==> src/rtl/window_serializer_pkg.sv <==
// Types and default constants shared by the window serializer and its neighbours.
package window_serializer_pkg;

    typedef enum logic {
        StIdle  = 1'b0,
        StShift = 1'b1
    } state_e;

    localparam int unsigned DefaultSize      = 3;
    localparam int unsigned DefaultDataWidth = 32;

endpackage

==> src/rtl/window_serializer.sv <==
// Captures a SIZE-word parallel vector and emits it serially, highest word first,
// with a valid/ready handshake on both sides and gap-free back-to-back loads.
module window_serializer
    import window_serializer_pkg::*;
#(
    parameter int unsigned SIZE       = DefaultSize,
    parameter int unsigned DATA_WIDTH = DefaultDataWidth
) (
    input  logic                       clock,
    input  logic                       reset,
    input  logic [SIZE*DATA_WIDTH-1:0] data_in,
    input  logic                       load_valid,
    output logic                       load_ready,
    output logic [DATA_WIDTH-1:0]      shift_out,
    output logic                       out_valid,
    input  logic                       out_ready,
    output logic                       last
);

    localparam int unsigned     CntW    = (SIZE > 1) ? $clog2(SIZE) : 1;
    localparam logic [CntW-1:0] LastIdx = CntW'(SIZE - 1);

    state_e                  state_q, state_d;
    logic [CntW-1:0]         cnt_q, cnt_d;
    logic [DATA_WIDTH-1:0]   buf_q [SIZE];
    logic [DATA_WIDTH-1:0]   buf_d [SIZE];
    logic                    load_acc;
    logic                    xfer;

    always_comb begin
        out_valid  = (state_q == StShift);
        last       = out_valid && (cnt_q == '0);
        // Ready on the final transfer lets the next vector follow with no bubble.
        load_ready = !out_valid || (last && out_ready);
        load_acc   = load_valid && load_ready;
        xfer       = out_valid && out_ready;
        shift_out  = '0;
        for (int unsigned k = 0; k < SIZE; k++) begin
            if (cnt_q == CntW'(k)) begin
                shift_out = buf_q[k];
            end
        end
    end

    always_comb begin
        state_d = state_q;
        cnt_d   = cnt_q;
        buf_d   = buf_q;
        if (xfer) begin
            if (last) begin
                state_d = StIdle;
            end else begin
                cnt_d = cnt_q - 1'b1;
            end
        end
        if (load_acc) begin
            state_d = StShift;
            cnt_d   = LastIdx;
            for (int unsigned k = 0; k < SIZE; k++) begin
                buf_d[k] = data_in[k*DATA_WIDTH +: DATA_WIDTH];
            end
        end
    end

    always_ff @(posedge clock or posedge reset) begin
        if (reset) begin
            state_q <= StIdle;
            cnt_q   <= '0;
            for (int unsigned k = 0; k < SIZE; k++) begin
                buf_q[k] <= '0;
            end
        end else begin
            state_q <= state_d;
            cnt_q   <= cnt_d;
            buf_q   <= buf_d;
        end
    end

endmodule

==> config.mk <==
export PLATFORM = asap7
export DESIGN_NAME = window_serializer
export DESIGN_NICKNAME = d
export VERILOG_FILES = /design/src/rtl/window_serializer_pkg.sv /design/src/rtl/window_serializer.sv
export SDC_FILE = /design/constraint.sdc
export NUM_CORES = 1
export LEC_CHECK = 0
export ABC_AREA = 1
export BUFFER_PORTS_ARGS = -buffer_cell BUFx2_ASAP7_75t_R
export CAP_MARGIN = 20
export CORE_MARGIN = 1.5
export CORE_UTILIZATION = 45
export CORNER = BC
export CTS_BUF_LIST = BUFx4_ASAP7_75t_R
export CTS_CLUSTER_DIAMETER = 50
export DETAILED_ROUTE_END_ITERATION = 12
export HOLD_SLACK_MARGIN = 10.0
export PLACE_DENSITY = 0.76
export SYNTH_ARGS = -nofsm -noshare
export SYNTH_HDL_FRONTEND = slang
export SYNTH_SLANG_ARGS = --single-unit
export TNS_END_PERCENT = 100
==> constraint.sdc <==
# times in ps, capacitances in fF
create_clock -name clock -period 285 [get_ports clock]
set_input_delay 42.75 -clock clock [delete_from_list [all_inputs] [get_ports clock]]
set_output_delay 42.75 -clock clock [all_outputs]
set_load 2 [all_outputs]
==> asap7_excerpts/config.mk <==
# Some lines of asap7/config.mk
# The design's config.mk overrides what is set with ?=.
export DONT_USE_CELLS          = *x1p*_ASAP7* *xp*_ASAP7*
export DONT_USE_CELLS          += SDF* ICG*
export IO_PLACER_H             ?= M4
export IO_PLACER_V             ?= M5
export PLACE_DENSITY ?= 0.60
export MIN_ROUTING_LAYER       ?= M2
export MIN_CLK_ROUTING_LAYER   ?= M4
export MAX_ROUTING_LAYER       ?= M7
==> asap7_excerpts/tech.lef <==
# Some lines of asap7/lef/asap7_tech_1x_201209.lef
LAYER M2
  TYPE ROUTING ;
  DIRECTION HORIZONTAL ;
  WIDTH 0.018 ;
  PITCH 0.045 0.036 ;
END M2
LAYER M3
  TYPE ROUTING ;
  DIRECTION VERTICAL ;
  PITCH 0.036 ;
  WIDTH 0.018 ;
END M3
LAYER M4
  TYPE ROUTING ;
  DIRECTION HORIZONTAL ;
  PITCH 0.048 ;
  WIDTH 0.024 ;
END M4
LAYER M5
  TYPE ROUTING ;
  DIRECTION VERTICAL ;
  PITCH 0.048 ;
  WIDTH 0.024 ;
END M5
LAYER M6
  TYPE ROUTING ;
  DIRECTION HORIZONTAL ;
  PITCH 0.064 ;
  WIDTH 0.032 ;
END M6
LAYER M7
  TYPE ROUTING ;
  DIRECTION VERTICAL ;
  PITCH 0.064 ;
  WIDTH 0.032 ;
  TYPE ROUTING ;
  DIRECTION VERTICAL ;
END M7
# Some lines of asap7/lef/asap7sc7p5t_28_R_1x_220121a.lef
SITE asap7sc7p5t
  CLASS CORE ;
  SIZE 0.054 BY 0.270 ;
END asap7sc7p5t
==> asap7_excerpts/setRC.tcl <==
# Some lines of asap7/setRC.tcl
# Resistance in kohm and capacitance in fF, per um of wire. Final timing uses extracted values instead.
set_layer_rc -layer M2 -resistance 4.62311E-02 -capacitance 1.84542E-01
set_layer_rc -layer M3 -resistance 3.63251E-02 -capacitance 1.53955E-01
set_layer_rc -layer M4 -resistance 2.03083E-02 -capacitance 1.89434E-01
set_layer_rc -layer M5 -resistance 1.93005E-02 -capacitance 1.71593E-01
set_layer_rc -layer M6 -resistance 1.18619E-02 -capacitance 1.76146E-01
set_layer_rc -layer M7 -resistance 1.25311E-02 -capacitance 1.47030E-01
set_wire_rc -signal -resistance 3.23151E-02 -capacitance 1.73323E-01
set_wire_rc -clock -resistance 5.13971E-02 -capacitance 1.44549E-01
==> asap7_excerpts/cells.lib <==
/* An excerpt, not the whole library; the values are those that the flow read. Cells: for some kinds
   of gate, the type with the most total area after synthesis (run 1). Some cells of the worst setup
   path after synthesis (run 1) are included. Some of that path's arcs have their delay table, in
   full. Of an arc's conditions, only those that set its delay on the path are kept. Units and
   nominal conditions, the same in each file, are given once. Other cells, attributes and tables are
   omitted. */
/* asap7/lib/NLDM/asap7sc7p5t_INVBUF_RVT_FF_nldm_220122.lib.gz */
library (asap7sc7p5t_INVBUF_RVT_FF_nldm_211120) {
  delay_model : table_lookup;
  capacitive_load_unit (1,ff);
  leakage_power_unit : "1pW";
  time_unit : "1ps";
  voltage_unit : "1V";
  input_threshold_pct_fall : 50;
  input_threshold_pct_rise : 50;
  nom_temperature : 0;
  nom_voltage : 0.77;
  output_threshold_pct_fall : 50;
  output_threshold_pct_rise : 50;
  slew_lower_threshold_pct_fall : 10;
  slew_lower_threshold_pct_rise : 10;
  slew_upper_threshold_pct_fall : 90;
  slew_upper_threshold_pct_rise : 90;
  operating_conditions (PVT_0P77V_0C) {
    process : 1;
    temperature : 0;
    voltage : 0.77;
  }
  lu_table_template (delay_template_7x7_x1) {
    variable_1 : input_net_transition;
    variable_2 : total_output_net_capacitance;
  }
  cell (INVx1_ASAP7_75t_R) {
    area : 0.04374;
    pin (Y) {
      direction : output;
      function : "!A";
      timing () {
        related_pin : "A";
        timing_sense : negative_unate;
        timing_type : combinational;
        cell_fall (delay_template_7x7_x1) {
          index_1 ("5, 10, 20, 40, 80, 160, 320");
          index_2 ("0.72, 1.44, 2.88, 5.76, 11.52, 23.04, 46.08");
          values ( \
            "4.69356, 6.37879, 9.72935, 16.3992, 29.7051, 56.2699, 109.458", \
            "5.91043, 7.93671, 11.3697, 17.9746, 31.2557, 57.8164, 110.967", \
            "7.4414, 10.1602, 14.3589, 21.2492, 34.4354, 61.0358, 114.182", \
            "9.35102, 13.0167, 18.6943, 27.2499, 40.9069, 67.4718, 120.526", \
            "11.6061, 16.525, 24.021, 35.6269, 53.035, 80.1167, 133.667", \
            "14.0438, 20.6049, 30.6629, 45.8437, 69.4384, 104.651, 159.314", \
            "15.9662, 24.7547, 38.2493, 58.9832, 90.5531, 137.12, 207.424" \
          );
        }
      }
    }
    pin (A) {
      direction : input;
      capacitance : 0.683716;
      rise_capacitance : 0.683678;
      fall_capacitance : 0.683716;
    }
  }
}
/* asap7/lib/NLDM/asap7sc7p5t_OA_RVT_FF_nldm_211120.lib.gz */
library (asap7sc7p5t_OA_RVT_FF_nldm_211120) {
  lu_table_template (delay_template_7x7_x1) {
    variable_1 : input_net_transition;
    variable_2 : total_output_net_capacitance;
  }
  cell (OAI21x1_ASAP7_75t_R) {
    area : 0.11664;
    leakage_power () {
      value : 91.5746;
    }
    pin (Y) {
      direction : output;
      function : "(!A1 * !A2) + (!B)";
      timing () {
        related_pin : "B";
        timing_sense : negative_unate;
        timing_type : combinational;
        when : "(!A1 * A2)";
        cell_fall (delay_template_7x7_x1) {
          index_1 ("5, 10, 20, 40, 80, 160, 320");
          index_2 ("0.72, 1.44, 2.88, 5.76, 11.52, 23.04, 46.08");
          values ( \
            "6.41503, 7.94793, 10.8912, 16.7177, 28.2227, 51.147, 97.0031", \
            "7.78411, 9.36725, 12.2977, 18.1639, 29.6751, 52.5956, 98.4508", \
            "9.66994, 11.7389, 15.2334, 21.1872, 32.652, 55.5896, 101.466", \
            "12.1052, 14.8063, 19.3571, 26.8192, 38.8282, 61.7045, 107.501", \
            "15.1958, 18.5703, 24.6103, 34.2527, 49.8587, 74.4561, 119.809", \
            "19.0765, 23.6156, 31.3625, 44.044, 64.2325, 95.8091, 145.462", \
            "23.9002, 29.6323, 39.6863, 56.1053, 82.5741, 124.173, 187.561" \
          );
        }
      }
    }
    pin (A1) {
      direction : input;
      capacitance : 1.23921;
      rise_capacitance : 1.23921;
      fall_capacitance : 1.22492;
    }
    pin (A2) {
      direction : input;
      capacitance : 1.07892;
      rise_capacitance : 1.07761;
      fall_capacitance : 1.07892;
    }
    pin (B) {
      direction : input;
      capacitance : 1.37889;
      rise_capacitance : 1.37827;
      fall_capacitance : 1.37889;
    }
  }
}
/* asap7/lib/NLDM/asap7sc7p5t_SIMPLE_RVT_FF_nldm_211120.lib.gz */
library (asap7sc7p5t_SIMPLE_RVT_FF_nldm_250407) {
  cell (NAND3x1_ASAP7_75t_R) {
    area : 0.16038;
    cell_leakage_power : 109.163;
    leakage_power () {
      value : 109.163;
    }
    pin (Y) {
      direction : output;
      function : "(!A) + (!B) + (!C)";
    }
    pin (A) {
      direction : input;
      capacitance : 1.42068;
      rise_capacitance : 1.41627;
      fall_capacitance : 1.42068;
    }
    pin (B) {
      direction : input;
      capacitance : 1.38196;
      rise_capacitance : 1.38196;
      fall_capacitance : 1.33708;
    }
    pin (C) {
      direction : input;
      capacitance : 1.33341;
      rise_capacitance : 1.33341;
      fall_capacitance : 1.28371;
    }
  }
}
/* asap7/lib/NLDM/asap7sc7p5t_SEQ_RVT_FF_nldm_220123.lib */
library (asap7sc7p5t_SEQ_RVT_FF_nldm_220123) {
  lu_table_template (delay_template_7x7) {
    variable_1 : input_net_transition;
    variable_2 : total_output_net_capacitance;
  }
  cell (DFFASRHQNx1_ASAP7_75t_R) {
    area : 0.37908;
    leakage_power () {
      value : 190.671;
    }
    pin (QN) {
      direction : output;
      function : "IQN";
      timing () {
        related_pin : "CLK";
        timing_sense : non_unate;
        timing_type : rising_edge;
        cell_rise (delay_template_7x7) {
          index_1 ("5, 10, 20, 40, 80, 160, 320");
          index_2 ("0.72, 1.44, 2.88, 5.76, 11.52, 23.04, 46.08");
          values ( \
            "36.9439, 40.4758, 46.3054, 55.9834, 72.4464, 103.23, 163.707", \
            "38.459, 42.001, 47.8334, 57.5094, 74.0094, 104.727, 165.441", \
            "41.1668, 44.7092, 50.5411, 60.2201, 76.7139, 107.432, 168.159", \
            "45.1073, 48.6359, 54.4694, 64.1477, 80.6348, 111.372, 172.001", \
            "50.24, 53.786, 59.6159, 69.2883, 85.7843, 116.456, 177.253", \
            "56.9003, 60.432, 66.263, 75.9417, 92.3965, 123.158, 183.723", \
            "64.9872, 68.507, 74.3301, 83.9773, 100.474, 131.281, 191.669" \
          );
        }
      }
    }
    pin (CLK) {
      direction : input;
      capacitance : 0.503152;
      rise_capacitance : 0.503152;
      fall_capacitance : 0.502958;
    }
    pin (D) {
      direction : input;
      capacitance : 0.623429;
      rise_capacitance : 0.623429;
      fall_capacitance : 0.620511;
    }
    pin (RESETN) {
      direction : input;
      capacitance : 0.802909;
      rise_capacitance : 0.802909;
      fall_capacitance : 0.800303;
    }
    pin (SETN) {
      direction : input;
      capacitance : 1.16446;
      rise_capacitance : 1.16211;
      fall_capacitance : 1.16446;
    }
    ff (IQN,IQNN) {
      clear : "!SETN";
      clocked_on : "CLK";
      next_state : "!D";
      preset : "!RESETN";
    }
  }
}
# The excerpt's cells in the synthesized netlist (run 1)
# cell n total_area_um2
set synth_cells_by_type {}
lappend synth_cells_by_type {DFFASRHQNx1 99 37.529}
lappend synth_cells_by_type {NAND3x1 96 15.396}
lappend synth_cells_by_type {OAI21x1 130 15.163}
lappend synth_cells_by_type {INVx1 101 4.418}
lappend synth_cells_by_type {{other types (14)} 193 18.356}
lappend synth_cells_by_type {total 619 90.863}

# Worst setup path after synthesis (run 1), arc by arc
# OpenSTA, ideal clock, no wires.
dict set report synth_path_start {
  path_kind {flip-flop to output port}
  launch_clk_at_ps 0.0
}
# cell arc edge_in_out input_slew_ps fanout load_fF cell_delay_ps
set synth_path_arcs {}
lappend synth_path_arcs {DFFASRHQNx1 {CLK -> QN} {rise -> rise} 0.0 5 3.60 47.2}
lappend synth_path_arcs {INVx1 {A -> Y} {rise -> fall} 31.5 2 1.66 12.6}
lappend synth_path_arcs {AND2x2 {A -> Y} {fall -> fall} 15.4 5 4.09 22.2}
lappend synth_path_arcs {BUFx2 {A -> Y} {fall -> fall} 14.1 10 11.82 29.6}
lappend synth_path_arcs {AOI22x1 {A1 -> Y} {fall -> rise} 31.9 1 1.38 18.0}
lappend synth_path_arcs {OAI21x1 {B -> Y} {rise -> fall} 21.5 1 2.00 13.4}
dict set report synth_path_end {
  arrival_time_ps 142.8
  required_time_ps 242.2
  path_slack_ps 99.4
}

==> results of run 1 <==
## worst max-delay path by stage
stage               slack [ps]  cells after the start     start             to
global placement            54                      6  cnt_q[0]   shift_out[2]
global route               0.7                      5  cnt_q[1]  shift_out[21]
detailed placement          51                      6  cnt_q[0]   shift_out[2]
CTS                          4                      6  cnt_q[0]  shift_out[17]
floorplan                   61                      1     reset       buf_q[0]
finish                      10                      5  cnt_q[1]  shift_out[31]
## layout by cell type (no fill, tap or decap), types with 3 or more instances in the layout
master / instances
TIEHIx1: 99
NAND2x1: 99
NAND3x1: 96
BUFx6f: 11
OAI21x1: 130
INVx1: 98
DFFASRHQNx1: 99
BUFx3: 7
BUFx2: 229
INVx2: 5
NOR2x1: 3
BUFx4: 13
AOI22x1: 33
## state kept, by name, indices dropped and copies added, names as in the netlist
register / flops
cnt_q: 2
buf_q: 96
out_valid: 1
## metrics by stage
step,cell area [sq um],util (%),cells,worst slack [ps],hold WS (ps)
floorplan,95.1,-,717,60.6,44.4
global placement,106,53.6,921,54.1,45.3
detailed placement,106,53.6,921,50.7,45.8
CTS,115,57.9,1032,3.80,10.5
global route,115,57.9,1034,0.662,11.2
finish,115,57.9,1034,10.2,12.9
## per-layer routing
layer	routed length [um]	vias up	global-route usage (%)	part of all wire [%]
M5	96	0	3.02	5.0
M3	934	374	15.5	48
M6	0	0	0	0
M2	719	3610	19.1	37
M4	188	89	2.07	9.7
M7	0	-	0	0
M1	-	2514	-	-
## logic make-up (layout without fill, tap and decap cells)
group,count (synthesis),after routing,synth area share [%]
other cells,1,99,0.0481
buf+inv,153,366,9.39
simple gates,200,200,27.0
compound gates,166,166,22.3
flops,99,99,41.3
## cell type report
| type | count | area (sq um) | share of cell area [%] |
|---|---|---|---|
| clock buffers | 13 | 1.33 | 1.15 |
| multi-input cells | 366 | 44.8 | 38.9 |
| repair buffers | 248 | 19.3 | 16.8 |
| inverters | 102 | 4.53 | 3.94 |
| flip-flops and latches | 99 | 37.5 | 32.6 |
| well taps | 104 | 3.03 | 2.63 |
| tie cells | 99 | 4.33 | 3.76 |
| clock inverters | 3 | 0.190 | 0.165 |
## what timing repair did
| item | CTS | global route |
|---|---|---|
| endpoints found under the setup margin | 6 | 28 |
| pin swaps | 0 | 0 |
| hold endpoints to repair | 95 | 1 |
| resized for setup | 1 | 1 |
| setup buffers | 0 | 1 |
| hold buffers | 95 | 1 |
## power by group through the flow
stage                     registers [W]  clock network, W  logic (W)
final                          0.000994          0.000283    0.00174
after floorplan                 0.00100                 0    0.00139
after CTS                      0.000996          0.000285    0.00175
after global placement          0.00101                 0    0.00170
after global routing            0.00101          0.000299    0.00184
after detailed placement        0.00101                 0    0.00171
==> impl_metrics.yaml, run 1 <==
outcome:
  outcome: "completed"
synth:
  yosysSeqAreaShare_pct: 41.3
  ys_async_sr_fraction_pct: 100
  synth_seq_cells: 99
  yosys_warnings: 1
  synth_top_area_cell: "DFFASRHQNx1"
  synth.avg_cell_area_sq_um: 0.147
  syn_inst: 619
  synth_top_area_share_pct: 41.3
  synth_cell_type_count: 18
  netlist_area_sq_um: 90.9
  yosysMostFrequentCell: "OAI21x1"
  synthTopCellsByArea: "DFFASRHQNx1, NAND3x1, OAI21x1, NAND2x1, AOI22x1"
  synth_common_cells: "OAI21x1, INVx1, DFFASRHQNx1, NAND2x1, NAND3x1"
  ys.flop_type: "DFFASRHQNx1"
grt:
  grt.total_usage_pct: 8.09
  grt-ovfl-total: 0
  grt_pass1_vias: 6143
  grt_first_pass_wirelength_mm: 3.12
  grt_max_degree: 78
detailed_routing:
  first_pass_iters: 3
  drt_iter0_drc: 139
  antenna_left: 0
  drc: 0
  avgViaCountPerCell: 6.37
  drt-total-wl_mm: 1.94
  via_count: 6587
  wl_per_cell_um: 1.88
finish:
  drive_above_1_share_pct: 29.0
  nets: 1025
  area_growth_pct: 26.7
  diodes: 0
  fill_cells: 967
worst_hold_path:
  hold_class: "input pin to async pin"
worst_setup_path:
  rrSetupSlack_ps: 15
  cp_num_buf_inv: 2
  crit_path_start_kind: "flip-flop"
  r2r_end: "buf_q[34]"
  crit_chain: "AND2x2 -> BUFx6f -> AOI22x1 -> OAI21x1 -> BUFx2"
  crit_type: "flip-flop to primary output"
  max_stage_delay_ps: 57
  r2r_cells: 5
  timing.rr.start: "cnt_q[1]"
  worstPathArrival_ps: 232
  critPathSlowestCell: "DFFASRHQNx1"
  critPathTopFamily: "flip-flops"
  cp.required_ps: 242
  cp_max_fo: 20
  end_kind: "primary output"
clock_network:
  cts_tree: "done"
  root_buffer: "BUFx4"
  cts_sinks: 99
  cts.path.max_buffers: 2
  cts_buffers: 9
  cts-htree-levels: 3
  clk_latency_ps: 48
  cts.reportedPaths.clkPinSlew_ps: 21
power:
  p_sw_w: 0.00144
  p_int_w: 0.00158
  p_leak_nw: 54.0
  pwr-share-seq_pct: 33.0
  powerDensity_nw_per_um2: 26200
  swShare_pct: 47.6
  vdd_drop_max_mv: 10.5
  p_total_w: 0.00302
  pwr-share-comb_pct: 57.7
  clkPwrFrac_pct: 9.4
placement:
  dp_hpwl_mm: 1.37
  place.gp.congestion: 0.539
  portBuffers: 134
timing:
  fin_worst_skew_ps: 2.78
  rsz0062_at_grt: "no"
  finalCritPeriodShare_pct: 96.4
  finalHoldViolCount: 0
  timing.fmax_mhz: 3640
  period_needed_ps: 275
  setup_viol: 0
  tightestPinTransition_ps: 247
  finalSetupTns_ps: 0
  maxSlewViolCount: 0
  maxSlewHeadroom_pct: 22.7
die:
  start_util_pct: 45.7
  boundaryPins: 135
  dieArea_sq_um: 296
  die_y_um: 17.2
  die_x_um: 17.2
  core.rowCount: 52
  core_area_sq_um: 199
flow_run:
  cap_violations: 0
(Power assumes the default switching activity.)
==> run 2, diff against run 1 <==
Settings changed: RECOVER_POWER from default to 50.
==> run 2 against run 1 <==
Effect of this change:
- critical path depth unchanged
- utilization decreased by 0.31 points
- sequential share of layout area increased by 0.17 points
- clock-buffer cell count unchanged
- non-clock buffer count unchanged
- combinational power about the same
- sequential power about the same
- via count increased by 0.17%
- worst setup slack improved by 0.42 ps
- flip-flop and latch count unchanged
- global-route usage unchanged
- largest cell class unchanged
==> impl_metrics.yaml, run 2 (synthesis gave the netlist of run 1 again) <==
outcome:
  outcome: "completed"
timing:
  timing.fmax_mhz: 3640
  rsz0062_at_grt: "no"
  setup_viol: 0
  finalCritPeriodShare_pct: 96.3
  finalWorstSetupSlack_ps: 10.6
  whs_ps: 16.0
  maxSlewHeadroom_pct: 20.2
  period_needed_ps: 274
  finalHoldViolCount: 0
  tightestPinTransition_ps: 255
  maxSlewViolCount: 0
  fin_worst_skew_ps: 2.71
  finalSetupTns_ps: 0
worst_setup_path:
  cp_num_buf_inv: 2
  cp.required_ps: 242
  r2r_cells: 5
  max_stage_delay_ps: 57
  critPathSlowestCell: "DFFASRHQNx1"
  rrSetupSlack_ps: 15
  cp_max_fo: 20
  crit_type: "flip-flop to primary output"
  crit_chain: "AND2x2 -> BUFx6f -> AOI22x1 -> OAI21x1 -> BUFx2"
  timing.rr.start: "cnt_q[1]"
  worst-path-stages: 5
  crit_path_start_kind: "flip-flop"
  critPathTopFamily: "flip-flops"
  r2r_end: "buf_q[91]"
  end_kind: "primary output"
  worstPathArrival_ps: 232
clock_network:
  root_buffer: "BUFx4"
  cts_sinks: 99
  cts-htree-levels: 3
  clk_latency_ps: 48
  cts.reportedPaths.clkPinSlew_ps: 20
  cts_buffers: 9
  cts_tree: "done"
  cts.path.max_buffers: 2
finish:
  nets: 1025
  fill_cells: 975
  largest_reg_flops: 96
  drive_above_1_share_pct: 28.8
  layout_common_cells: "BUFx2, OAI21x1, INVx1"
  final_common_cell: "BUFx2"
  diodes: 0
  area_growth_pct: 26.0
  regMostFlops: "buf_q"
power:
  p_leak_nw: 53.2
  powerDensity_nw_per_um2: 26200
  p_sw_w: 0.00143
  pwr-share-comb_pct: 57.4
  p_total_w: 0.00299
  vdd_drop_max_mv: 7.73
  clkPwrFrac_pct: 9.4
  p_int_w: 0.00156
  swShare_pct: 47.9
  pwr-share-seq_pct: 33.2
grt:
  grt.total_usage_pct: 8.09
  grt-ovfl-total: 0
  grt_first_pass_wirelength_mm: 3.12
  grt_max_degree: 78
  grt_pass1_vias: 6143
die:
  core.rowCount: 52
  die_y_um: 17.2
  die_x_um: 17.2
  start_util_pct: 45.7
  core_area_sq_um: 199
  boundaryPins: 135
  dieArea_sq_um: 296
worst_hold_path:
  whs_endpoint: "cnt_q[0]"
  holdCritStartpoint: "out_ready"
  hold_class: "input pin to flip-flop"
  min_path_cells: 3
detailed_routing:
  drt-total-wl_mm: 1.94
  via_count: 6598
  drc: 0
  wl_per_cell_um: 1.88
  antenna_left: 0
  m4WireLength_um: 186
  drt_iter0_drc: 151
  avgViaCountPerCell: 6.38
  wl_m3_um: 941
  wl_m2_um: 716
  first_pass_iters: 3
placement:
  dp_hpwl_mm: 1.37
  portBuffers: 134
  post-place-ws_ps: 50.7
  place.gp.congestion: 0.539
flow_run:
  cap_violations: 0
[run 2: layout make-up]
type,instances,area [sq um],area share (%)
inverters,102,4.51,3.93
well taps,104,3.03,2.65
multi-input cells,366,44.8,39.1
tie cells,99,4.33,3.78
clock inverters,3,0.190,0.166
flip-flops and latches,99,37.5,32.8
clock buffers,13,1.33,1.16
repair buffers,248,18.8,16.4
[run 2: repair_timing]
action | 4_1_cts | 5_1_grt
hold endpoints to repair | 95 | 1
gates resized for setup | 1 | 1
endpoints found under the setup margin | 6 | 28
hold buffers | 95 | 1
pin swaps | 0 | 0
setup buffers | 0 | 1
[run 2: worst reg2reg max path: stages, from the launching register on]
cell and delay, ps:
DFFASRHQNx1 57, AND2x2 44, AOI21x1 18, BUFx4 75, OAI21x1 51, NAND2x1 12
[run 2: how the worst max path moves through the flow]
stage,end,slack [ps],start
detailed placement,shift_out[2],51,cnt_q[0]
floorplan,buf_q[0],61,reset
global placement,shift_out[2],54,cnt_q[0]
global route,shift_out[21],0.7,cnt_q[1]
CTS,shift_out[17],4,cnt_q[0]
finish,shift_out[31],11,cnt_q[1]
[run 2: power groups by stage]
| stage | clock network [W] | logic (W) | registers, W |
|---|---|---|---|
| after floorplan | 0 | 0.00139 | 0.00100 |
| after global placement | 0 | 0.00170 | 0.00101 |
| after detailed placement | 0 | 0.00171 | 0.00101 |
| after CTS | 0.000285 | 0.00175 | 0.000996 |
| after global routing | 0.000299 | 0.00182 | 0.00101 |
| final | 0.000283 | 0.00172 | 0.000994 |
[run 2: through the flow]
stage               instance area [sq um]  util [%]  std cells
CTS                                   115      57.9       1032
global placement                      106      53.6        921
floorplan                            95.1         -        717
finish                                114      57.6       1034
detailed placement                    106      53.6        921
global route                          114      57.6       1034
[run 2: metal layers]
metal,global-route usage [%],up-vias,share of wire [%]
M7,0,-,0
M6,0,0,0
M5,3.02,0,4.9
M4,2.07,89,9.6
M3,15.5,379,48
M2,19.1,3616,37
M1,-,2514,-
